[config.mk]
export PLATFORM = asap7
export DESIGN_NAME = bcd_stopwatch
export DESIGN_NICKNAME = d
export VERILOG_FILES = /design/src/rtl/bcd_stopwatch.sv
export SDC_FILE = /design/constraint.sdc
export NUM_CORES = 1
export LEC_CHECK = 0
export BUFFER_PORTS_ARGS = -buffer_cell BUFx2_ASAP7_75t_R
export CAP_MARGIN = 20
export CELL_PAD_IN_SITES_DETAIL_PLACEMENT = 1
export CELL_PAD_IN_SITES_GLOBAL_PLACEMENT = 1
export CORE_MARGIN = 1
export CORE_UTILIZATION = 45
export CORNER = BC
export DETAILED_ROUTE_END_ITERATION = 10
export HOLD_SLACK_MARGIN = 3.0
export PLACE_DENSITY = 0.86
export RECOVER_POWER = 50
export SYNTH_ARGS = -nofsm -noshare
export SYNTH_HDL_FRONTEND = slang
export SYNTH_SLANG_ARGS = --single-unit
[constraint.sdc]
# times in ps, capacitances in fF
create_clock -name clk -period 250 [get_ports clk]
set_clock_uncertainty 15 [all_clocks]
set_input_delay 25 -clock clk [delete_from_list [all_inputs] [get_ports clk]]
set_output_delay 25 -clock clk [all_outputs]
set_load 1 [all_outputs]
[src/rtl/bcd_stopwatch.sv]
// Minutes/seconds BCD stopwatch counting rising edges of a 1 Hz tick, with start/stop/pause, clear and wrap.
// Optional lap hold is enabled by defining STOPWATCH_LAP_EN.
module bcd_stopwatch #(
  parameter int MAX_MIN = 59
) (
  input  logic       clk,
  input  logic       resetSW,
  input  logic       tickIn,
  input  logic       startStop,
  input  logic       clear,
  input  logic       lapBtn,
  output logic [3:0] secOnes,
  output logic [3:0] secTens,
  output logic [3:0] minOnes,
  output logic [3:0] minTens,
  output logic       running,
  output logic       wrapPulse
);

  localparam logic [3:0] MAX_TENS = 4'(MAX_MIN / 10);
  localparam logic [3:0] MAX_ONES = 4'(MAX_MIN % 10);

  typedef enum logic [1:0] {
    ST_IDLE  = 2'd0,
    ST_RUN   = 2'd1,
    ST_PAUSE = 2'd2
  } state_t;

  state_t     state_r, state_s;
  logic       tick_prev_r, ss_prev_r;
  logic       tick_edge_s, ss_edge_s;
  logic [3:0] sec_ones_r, sec_tens_r, min_ones_r, min_tens_r;
  logic [3:0] sec_ones_s, sec_tens_s, min_ones_s, min_tens_s;
  logic       wrap_s, running_r, wrap_r;

  assign tick_edge_s = tickIn & ~tick_prev_r;
  assign ss_edge_s   = startStop & ~ss_prev_r;

  // Next state and next count: clear beats startStop, which beats the tick.
  always_comb begin
    state_s    = state_r;
    sec_ones_s = sec_ones_r;
    sec_tens_s = sec_tens_r;
    min_ones_s = min_ones_r;
    min_tens_s = min_tens_r;
    wrap_s     = 1'b0;
    if (clear) begin
      state_s    = ST_IDLE;
      sec_ones_s = 4'd0;
      sec_tens_s = 4'd0;
      min_ones_s = 4'd0;
      min_tens_s = 4'd0;
    end else if (ss_edge_s) begin
      case (state_r)
        ST_IDLE:  state_s = ST_RUN;
        ST_RUN:   state_s = ST_PAUSE;
        ST_PAUSE: state_s = ST_RUN;
        default:  state_s = ST_IDLE;
      endcase
    end else if (tick_edge_s && (state_r == ST_RUN)) begin
      if (sec_ones_r != 4'd9) begin
        sec_ones_s = sec_ones_r + 4'd1;
      end else begin
        sec_ones_s = 4'd0;
        if (sec_tens_r != 4'd5) begin
          sec_tens_s = sec_tens_r + 4'd1;
        end else begin
          sec_tens_s = 4'd0;
          if ((min_tens_r == MAX_TENS) && (min_ones_r == MAX_ONES)) begin
            min_ones_s = 4'd0;
            min_tens_s = 4'd0;
            wrap_s     = 1'b1;
          end else if (min_ones_r == 4'd9) begin
            min_ones_s = 4'd0;
            min_tens_s = min_tens_r + 4'd1;
          end else begin
            min_ones_s = min_ones_r + 4'd1;
          end
        end
      end
    end else begin
      state_s = state_r;
    end
  end

  // State, live count, edge history and status outputs.
  always_ff @(posedge clk or negedge resetSW) begin
    if (!resetSW) begin
      state_r     <= ST_IDLE;
      tick_prev_r <= 1'b0;
      ss_prev_r   <= 1'b0;
      sec_ones_r  <= 4'd0;
      sec_tens_r  <= 4'd0;
      min_ones_r  <= 4'd0;
      min_tens_r  <= 4'd0;
      running_r   <= 1'b0;
      wrap_r      <= 1'b0;
    end else begin
      state_r     <= state_s;
      tick_prev_r <= tickIn;
      ss_prev_r   <= startStop;
      sec_ones_r  <= sec_ones_s;
      sec_tens_r  <= sec_tens_s;
      min_ones_r  <= min_ones_s;
      min_tens_r  <= min_tens_s;
      running_r   <= (state_s == ST_RUN);
      wrap_r      <= wrap_s;
    end
  end

  assign running   = running_r;
  assign wrapPulse = wrap_r;

`ifdef STOPWATCH_LAP_EN
  logic       lap_prev_r, lap_hold_r, lap_hold_s, lap_edge_s;
  logic [3:0] disp_so_r, disp_st_r, disp_mo_r, disp_mt_r;

  assign lap_edge_s = lapBtn & ~lap_prev_r;

  // Lap hold toggles only on edges seen in RUN; leaving to IDLE drops it.
  always_comb begin
    lap_hold_s = lap_hold_r;
    if (clear || (state_s == ST_IDLE)) begin
      lap_hold_s = 1'b0;
    end else if (lap_edge_s && (state_r == ST_RUN)) begin
      lap_hold_s = ~lap_hold_r;
    end else begin
      lap_hold_s = lap_hold_r;
    end
  end

  // Display copy follows the live count except while a hold persists.
  always_ff @(posedge clk or negedge resetSW) begin
    if (!resetSW) begin
      lap_prev_r <= 1'b0;
      lap_hold_r <= 1'b0;
      disp_so_r  <= 4'd0;
      disp_st_r  <= 4'd0;
      disp_mo_r  <= 4'd0;
      disp_mt_r  <= 4'd0;
    end else begin
      lap_prev_r <= lapBtn;
      lap_hold_r <= lap_hold_s;
      if (!lap_hold_r || !lap_hold_s) begin
        disp_so_r <= sec_ones_s;
        disp_st_r <= sec_tens_s;
        disp_mo_r <= min_ones_s;
        disp_mt_r <= min_tens_s;
      end else begin
        disp_so_r <= disp_so_r;
        disp_st_r <= disp_st_r;
        disp_mo_r <= disp_mo_r;
        disp_mt_r <= disp_mt_r;
      end
    end
  end

  assign secOnes = disp_so_r;
  assign secTens = disp_st_r;
  assign minOnes = disp_mo_r;
  assign minTens = disp_mt_r;
`else
  logic unused_lap_s;
  assign unused_lap_s = lapBtn;
  assign secOnes = sec_ones_r;
  assign secTens = sec_tens_r;
  assign minOnes = min_ones_r;
  assign minTens = min_tens_r;
`endif

endmodule

Word level (Yosys, flattened, before mapping)

Index checks and enable logic that the tools add are counted.

Input bits: 6
Register bits: 22
Output and inout port bits: 18
Word-level logic and storage cells: 69

Add/subtract/negate cells: 4
Bitwise logic cells: 4
Eq/ne operators: 10
Mux-type cells: 32
Reductions and logical operators: 10

Operators by type and width:

| operator                                                                 | count |
|---|---|
| 4-bit 2-to-1 mux                                                         | 23 |
| 4-bit by 1-bit adder with 4-bit output (second input constant)           | 4 |
| 1-bit 2-to-1 mux                                                         | 6 |
| 2-bit inequality test (second input constant)                            | 3 |
| 5-bit AND reduction                                                      | 1 |
| 2-bit by 1-bit equality test with 1-bit output (second input constant)   | 2 |
| 4-bit by 3-bit equality test with 1-bit output (second input constant)   | 1 |
| 4-bit equality test (second input constant)                              | 1 |
| 2-bit 2-to-1 mux                                                         | 2 |
| 4-bit by 3-bit inequality test with 1-bit output (second input constant) | 1 |
| 4-bit inequality test (second input constant)                            | 1 |
| 2-bit case mux with 2 select lines                                       | 1 |
| 4-bit AND reduction                                                      | 1 |
| 3-bit AND reduction                                                      | 1 |
| 3-bit nonzero test                                                       | 1 |
| 1-bit bitwise AND                                                        | 2 |
| 2-bit equality test (second input constant)                              | 1 |
| 1-bit logical AND                                                        | 2 |
| 2-bit logical NOT                                                        | 1 |
| 1-bit NOT                                                                | 2 |
| 2-bit AND reduction                                                      | 1 |
| 2-bit nonzero test                                                       | 1 |
| 2-bit OR reduction                                                       | 1 |

Depth between registers and ports, before layout

Gate-level depths: netlist of the first run.

Depth in word-level cells: 8
Mapped depth: 6
Gate-level depth less buffers: 5

Worst setup path after synthesis of the first run

No wires, ideal clock.

Kind: register to register
From: register ss_prev_r
To: register min_ones_r[2], in the netlist minOnes[2]
Arrival: 171.3 ps
Cell stages (with the launch flop): 7
Required time: 220.4 ps
Setup slack: 49.1 ps
Clock period less this slack: 200.9 ps
Setup time: 14.6 ps
Path buffers: 1
Path through: DFFASRHQNx1 -> NAND2x2 -> AND5x2 -> BUFx6f -> AND5x1 -> XNOR2x1 -> AND2x4

Word-level cells in the longest chain between the ends: 4

Ends and longest elaborated chain:

| item                                   | line | RTL |
|---|---|---|
| from (decl)                            | 30   | `logic tick_prev_r, ss_prev_r;` |
| from (signal assigned)                 | 101  | `ss_prev_r <= startStop;` |
| 1-bit NOT                              | 37   | `assign ss_edge_s = startStop & ~ss_prev_r;` |
| 1-bit bitwise AND                      | 37   |  |
| 2-bit inequality test (no source line) | --   |  |
| 4-bit AND reduction (no source line)   | --   |  |
| to (signal assigned)                   | 104  | `min_ones_r <= min_ones_s;` |
| to (decl)                              | 32   | `logic [3:0] sec_ones_r, sec_tens_r, min_ones_r, min_tens_r;` |

Every way passes these cells.
A chain may end at the register's enable or synchronous reset.

Worst setup path in the final report of the first run

From: register ss_prev_r
To: register min_tens_r[2], in the netlist minTens[2]

Word-level cells in the longest chain between the ends: 4

Ends and longest elaborated chain:

| item                                   | line | RTL |
|---|---|---|
| 1-bit NOT                              | 37   |  |
| 1-bit bitwise AND                      | 37   |  |
| 2-bit inequality test (no source line) | --   |  |
| 5-bit AND reduction (no source line)   | --   |  |
| to (signal assigned)                   | 105  | `min_tens_r <= min_tens_s;` |
| to (decl)                              | 32   |  |

Every way passes these cells.

==> impl_metrics.json, run 1 <==
{
  "status": "complete, no violations",
  "synthSimpleGateAreaFrac_pct": 26.6,
  "synth_xor_area_share_pct": 4.44,
  "clk_pin_slew_ps": 29,
  "final.min_clock_period_ps": 213,
  "max_freq_mhz": 4700,
  "cts_tree": "built",
  "synth_cells": 124,
  "drt-wirelength-per-cell_um": 1.64,
  "max_slew.worst_pin.slew_ps": 71.6,
  "cts_resized": 0,
  "start_util_pct": 46.9,
  "drive_gt1_share_pct": 38.4,
  "critPathLaunchType": "flip-flop",
  "cts_made_buffers": 3,
  "stdcell_count": 223,
  "fin_crit_sh_pct": 85.1,
  "fp.dieW_um": 8.39,
  "end_kind": "flip-flop",
  "final_util_pct": 58.4,
  "insertedDiodeCount": 0,
  "slew_headroom_pct": 77.6,
  "synth_compound_area_share_pct": 15.2,
  "rows": 23,
  "drt-initial-drc-count": 29,
  "cts_max_level": 1,
  "area_growth_pct": 24.6,
  "placed_area_um2": 21.9,
  "drv_cap": 0,
  "numPortBuffers": 22,
  "yosysUniqueCellTypes": 34,
  "totalPowerFinal_mw": 0.188,
  "fin_area_um2": 22.9,
  "drt_wl_total_um": 365,
  "arrival_ps": 224,
  "post-cts-setup-buffer-count": 0,
  "powerDensity_nw_per_um2": 8220,
  "rrSetupSlack_ps": 37,
  "ant_nets": 0,
  "overflow": 0,
  "track_usage_pct": 6.84,
  "worst_slack_ps": 37.2,
  "holdWs_ps": 9.09,
  "clock-sinks": 22,
  "coreArea_um2": 39.2,
  "grt_max_degree": 23,
  "seq_area_frac_synth_pct": 45.4,
  "vias": 1372,
  "clk_path_buf_depth": 2,
  "setup_violations": 0,
  "synth_area_um2": 18.4,
  "drt_pass1_iterations": 2,
  "crit_type": "flip-flop to flip-flop",
  "ys_seq_elements": 22,
  "cts_hold_buf": 10,
  "synth_comb_area_leader": "simple AND/OR/NAND/NOR gates",
  "drc_errors": 0,
  "r2r_cells": 5,
  "finalSetupTns_ps": 0,
  "final-hold-violation-count": 0,
  "worstHoldPathType": "input pin to flip-flop",
  "dieArea_um2": 70.4,
  "placed_cells": 209,
  "dp_hpwl_um": 274,
  "cts-root-buf": "BUFx2",
  "grt_pass1_vias": 1337,
  "power.leakage_nw": 10.5,
  "io_pins": 24,
  "ys_warn_count": 1,
  "synth_fa_ha_area_share_pct": 0,
  "vdd_drop_max_mv": 3.17,
  "fin_nets": 184,
  "crit_fanout": 11,
  "rsz0062_at_grt": "false",
  "gp_congestion": 0.474,
  "pre_cts_slack_ps": 41.4,
  "viasPerCell": 6.15,
  "grt_pass1_wl_um": 602,
  "dieHeight_um": 8.39,
  "synth_area_per_cell_um2": 0.148,
  "clk_latency_ps": 36,
  "hold_path_depth": 4,
  "worstPathRequired_ps": 261,
  "slew_violations": 0
}
-- cell usage in the layout, fill, tap and decap left out, types with 2 or more instances in the layout --
cell type    synthesis  final
AO21x1               8      8
OR4x1                3      3
DFFASRHQNx1         22     22
INVx3                2      3
AND3x1               2      2
NOR2x1               4      4
BUFx2                4     35
XNOR2x2              4      4
OA211x2              2      2
AO21x2               2      2
AND2x2               4      4
OR2x2                2      2
AND5x1               2      2
AOI21x1              4      4
OR3x1                5      5
AND4x1               8      8
TIEHIx1              1     22
OAI22x1              3      3
NAND2x1              6      6
AND5x2               2      2
AND4x2               2      2
INVx2                5      4
OA21x2               3      3
INVx1               14     15
-- kinds of logic (layout without fill, tap and decap cells) --
family,Yosys count,in the layout
AO/OA/AOI/OAI,25,25
AND/OR/NAND/NOR,45,45
other,1,22
buffers and inverters,26,58
XOR/XNOR,5,5
flip-flops,22,22
-- critical path: stages (launching register included) --
cell         delay, ps
DFFASRHQNx1         50
NAND2x2             18
AND5x2              43
AO21x2              30
AND5x1              31
OR3x1               14
-- cell type report --
type	count	area, um2
clock inverter	1	0.0729
tap	46	1.34
inverter	21	1.04
fill	302	16.3
sequential	22	8.34
timing repair buffer	33	2.42
multi-input combinational	75	8.51
clock buffer	3	0.219
tie	22	0.962
-- worst paths after layout --
| kind | endpoint | start |
|---|---|---|
| max | minTens[2]$_DFFE_PN0P_ | ss_prev_r$_DFF_PN0_ |
| min | tick_prev_r$_DFF_PN0_ | tickIn |
| max reg2reg | minTens[2]$_DFFE_PN0P_ | ss_prev_r$_DFF_PN0_ |
| min reg2reg | minOnes[3]$_DFFE_PN0P_ | minOnes[3]$_DFFE_PN0P_ |
| max in group asynchronous | secTens[2]$_DFFE_PN0P_ | resetSW |
| min in group asynchronous | secOnes[1]$_DFFE_PN0P_ | resetSW |
-- per-layer routing --
layer	track usage, %	vias up	wire [um]
M2	14.0	764	127
M4	2.04	21	28
M1	-	510	-
M5	2.46	0	15
M3	14.8	77	194
M7	0	-	0
M6	0	0	0
-- registers in the layout, summed over array words and instances, names as in the netlist --
name and cells:
secTens 4, ss_prev_r 1, tick_prev_r 1, wrapPulse 1
minOnes 4, state_r 2, minTens 4, running 1
secOnes 4
-- power by group --
group	leakage (nW)	switching [mW]	internal, mW	total, mW
registers	2.29	0.00402	0.0856	0.0896
clock network	0.179	0.0432	0.0188	0.0619
logic	8.06	0.0218	0.0150	0.0368
-- synthesized netlist by cell type --
master       instances  area [um2]
INVx1               14       0.612
AND4x2               2       0.233
NOR3x1               1       0.160
XNOR2x2              4       0.642
BUFx6f               1       0.146
OA211x2              2       0.233
AOI211x1             1       0.175
NOR2x1               4       0.350
AO21x2               2       0.204
OR3x1                5       0.437
XNOR2x1              1       0.175
AND5x2               2       0.583
OR4x1                3       0.306
DFFASRHQNx1         22        8.34
AOI21x1              4       0.467
OA21x2               3       0.306
OAI22x1              3       0.437
AND4x1               8       0.816
NAND3x1              1       0.160
AND3x1               2       0.175
AND3x2               1       0.102
INVx3                2       0.146
NAND2x1              6       0.525
TIEHIx1              1      0.0437
AND2x4               1       0.146
INVx2                5       0.292
NAND2x2              1       0.146
OR2x2                2       0.175
BUFx2                4       0.292
AO32x1               1       0.117
AND5x1               2       0.233
AO21x1               8       0.700
AO221x2              1       0.160
AND2x2               4       0.350
Note: power is estimated with default switching activity, not from simulation.
==> inputs of run 2 (changes only) <==
--- a/config.mk
+++ b/config.mk
@@ -14,7 +14,7 @@
 export CORNER = BC
 export DETAILED_ROUTE_END_ITERATION = 10
 export HOLD_SLACK_MARGIN = 3.0
-export PLACE_DENSITY = 0.86
+export PLACE_DENSITY = 0.85
 export RECOVER_POWER = 50
 export SYNTH_ARGS = -nofsm -noshare
 export SYNTH_HDL_FRONTEND = slang
==> impl_metrics.json, run 2 (synthesized netlist as in run 1, its figures left out) <==
{
  "status": "complete, no violations",
  "drt_pass1_iterations": 2,
  "coreArea_um2": 39.2,
  "top_usage_layer": "M3",
  "gp_congestion": 0.487,
  "crit_type": "flip-flop to flip-flop",
  "final-hold-violation-count": 0,
  "grt_max_degree": 23,
  "worst_slack_ps": 38.5,
  "dieArea_um2": 70.4,
  "max_slew.worst_pin.slew_ps": 71.2,
  "area_growth_pct": 24.7,
  "slowest_stage": "DFFASRHQNx1",
  "cts-root-buf": "BUFx2",
  "vias": 1328,
  "grt_pass1_wl_um": 587,
  "slew_headroom_pct": 77.7,
  "wl_m2_um": 125,
  "grt_pass1_vias": 1316,
  "crit_fanout": 11,
  "clk_pin_slew_ps": 27,
  "insertedDiodeCount": 0,
  "critPathLaunch": "ss_prev_r$_DFF_PN0_",
  "clk_path_buf_depth": 2,
  "end_kind": "flip-flop",
  "numPortBuffers": 22,
  "cts_made_buffers": 3,
  "start_util_pct": 46.9,
  "m3_usage_pct": 15.1,
  "worstPathRequired_ps": 259,
  "r2r_cells": 5,
  "max_stage_delay_ps": 49,
  "drt-initial-drc-count": 8,
  "max_freq_mhz": 4730,
  "stdcell_count": 222,
  "critical_path_depth": 5,
  "viasPerCell": 5.98,
  "final_cell_mix": "BUFx2, DFFASRHQNx1, TIEHIx1",
  "drive_gt1_share_pct": 38.1,
  "drt_wl_total_um": 368,
  "drc_errors": 0,
  "finalSetupTns_ps": 0,
  "vdd_drop_max_mv": 2.91,
  "final_common_cell": "BUFx2",
  "slew_violations": 0,
  "rsz0062_at_grt": "false",
  "placed_cells": 209,
  "crit_family": "simple AND/OR/NAND/NOR gates",
  "clk_latency_ps": 35,
  "drt-wirelength-per-cell_um": 1.66,
  "route.m3.wl_um": 198,
  "fill_cells": 302,
  "io_pins": 24,
  "gr-usage-m4_pct": 1.92,
  "dr_wl_m4_um": 32,
  "cts_tree": "built",
  "use_m2_pct": 13.4,
  "fin_crit_sh_pct": 84.6,
  "overflow": 0,
  "cts_max_level": 1,
  "totalPowerFinal_mw": 0.200,
  "worstPathBufferInverterCount": 0,
  "pre_cts_slack_ps": 41.4,
  "fp.dieW_um": 8.39,
  "track_usage_pct": 6.66,
  "final_util_pct": 58.5,
  "holdWs_ps": 3.64,
  "setup_violations": 0,
  "clock-sinks": 22,
  "powerDensity_nw_per_um2": 8730,
  "fin_nets": 183,
  "power.leakage_nw": 10.6,
  "rows": 23,
  "fin_area_um2": 22.9,
  "drv_cap": 0,
  "cts_resized": 0,
  "crit_path_cell_trace": "NAND2x2, AND5x2, AO21x2, AND5x1, OR3x1",
  "reg2reg_from": "ss_prev_r$_DFF_PN0_",
  "arrival_ps": 221,
  "worstHoldPathType": "input pin to asynchronous set/reset pin",
  "dp_hpwl_um": 279,
  "r2r_end": "minTens[2]$_DFFE_PN0P_",
  "dieHeight_um": 8.39,
  "endpoint": "minTens[2]$_DFFE_PN0P_",
  "final.min_clock_period_ps": 212,
  "ant_nets": 0,
  "rrSetupSlack_ps": 38,
  "critPathLaunchType": "flip-flop",
  "placed_area_um2": 21.9
}
run 2: changes by cell type in the layout (fill, tap and decap cells not counted), sizes merged:
| cell | change |
|---|---|
| INV | -1 |
run 2: how the worst min path moves through the flow:
stage	startpoint	end	slack, ps	cells past startpoint
final	resetSW	minOnes[3]$_DFFE_PN0P_	4	3
after global routing	resetSW	minOnes[3]$_DFFE_PN0P_	5	3
after CTS	resetSW	minOnes[3]$_DFFE_PN0P_	4	3
after detailed placement	tickIn	tick_prev_r$_DFF_PN0_	13	1
after global placement	tickIn	tick_prev_r$_DFF_PN0_	13	1
after floorplan	resetSW	minOnes[0]$_DFFE_PN0P_	-7	0
run 2: worst reg2reg max path: cells and delay by family (launching register included):
| kind | cells | stage delay (ps) |
|---|---|---|
| compound gates | 1 | 31 |
| flops | 1 | 49 |
| simple gates | 4 | 106 |
run 2: final cells by class:
cell class	count	area, um2	area share, %
tie	22	0.962	4.20
inverter	21	1.04	4.51
multi-input combinational	75	8.51	37.1
clock buffer	4	0.394	1.72
sequential	22	8.34	36.4
tap	46	1.34	5.85
timing repair buffer	32	2.35	10.2
run 2: power by group:
part	switching (mW)	total (mW)	internal, mW
logic	0.0217	0.0364	0.0147
clock network	0.0398	0.0741	0.0344
registers	0.00408	0.0897	0.0856
run 2: metal layers:
metal	vias to the layer above	share of wire (%)
M7	-	0
M6	0	0
M5	0	3.3
M4	18	8.7
M3	75	54
M2	727	34
M1	508	-
run 2: what timing repair did:
item                                   in CTS  in global routing
endpoints found under the hold margin      28                  0
hold buffers                                9                  0
setup buffers                               0                  0
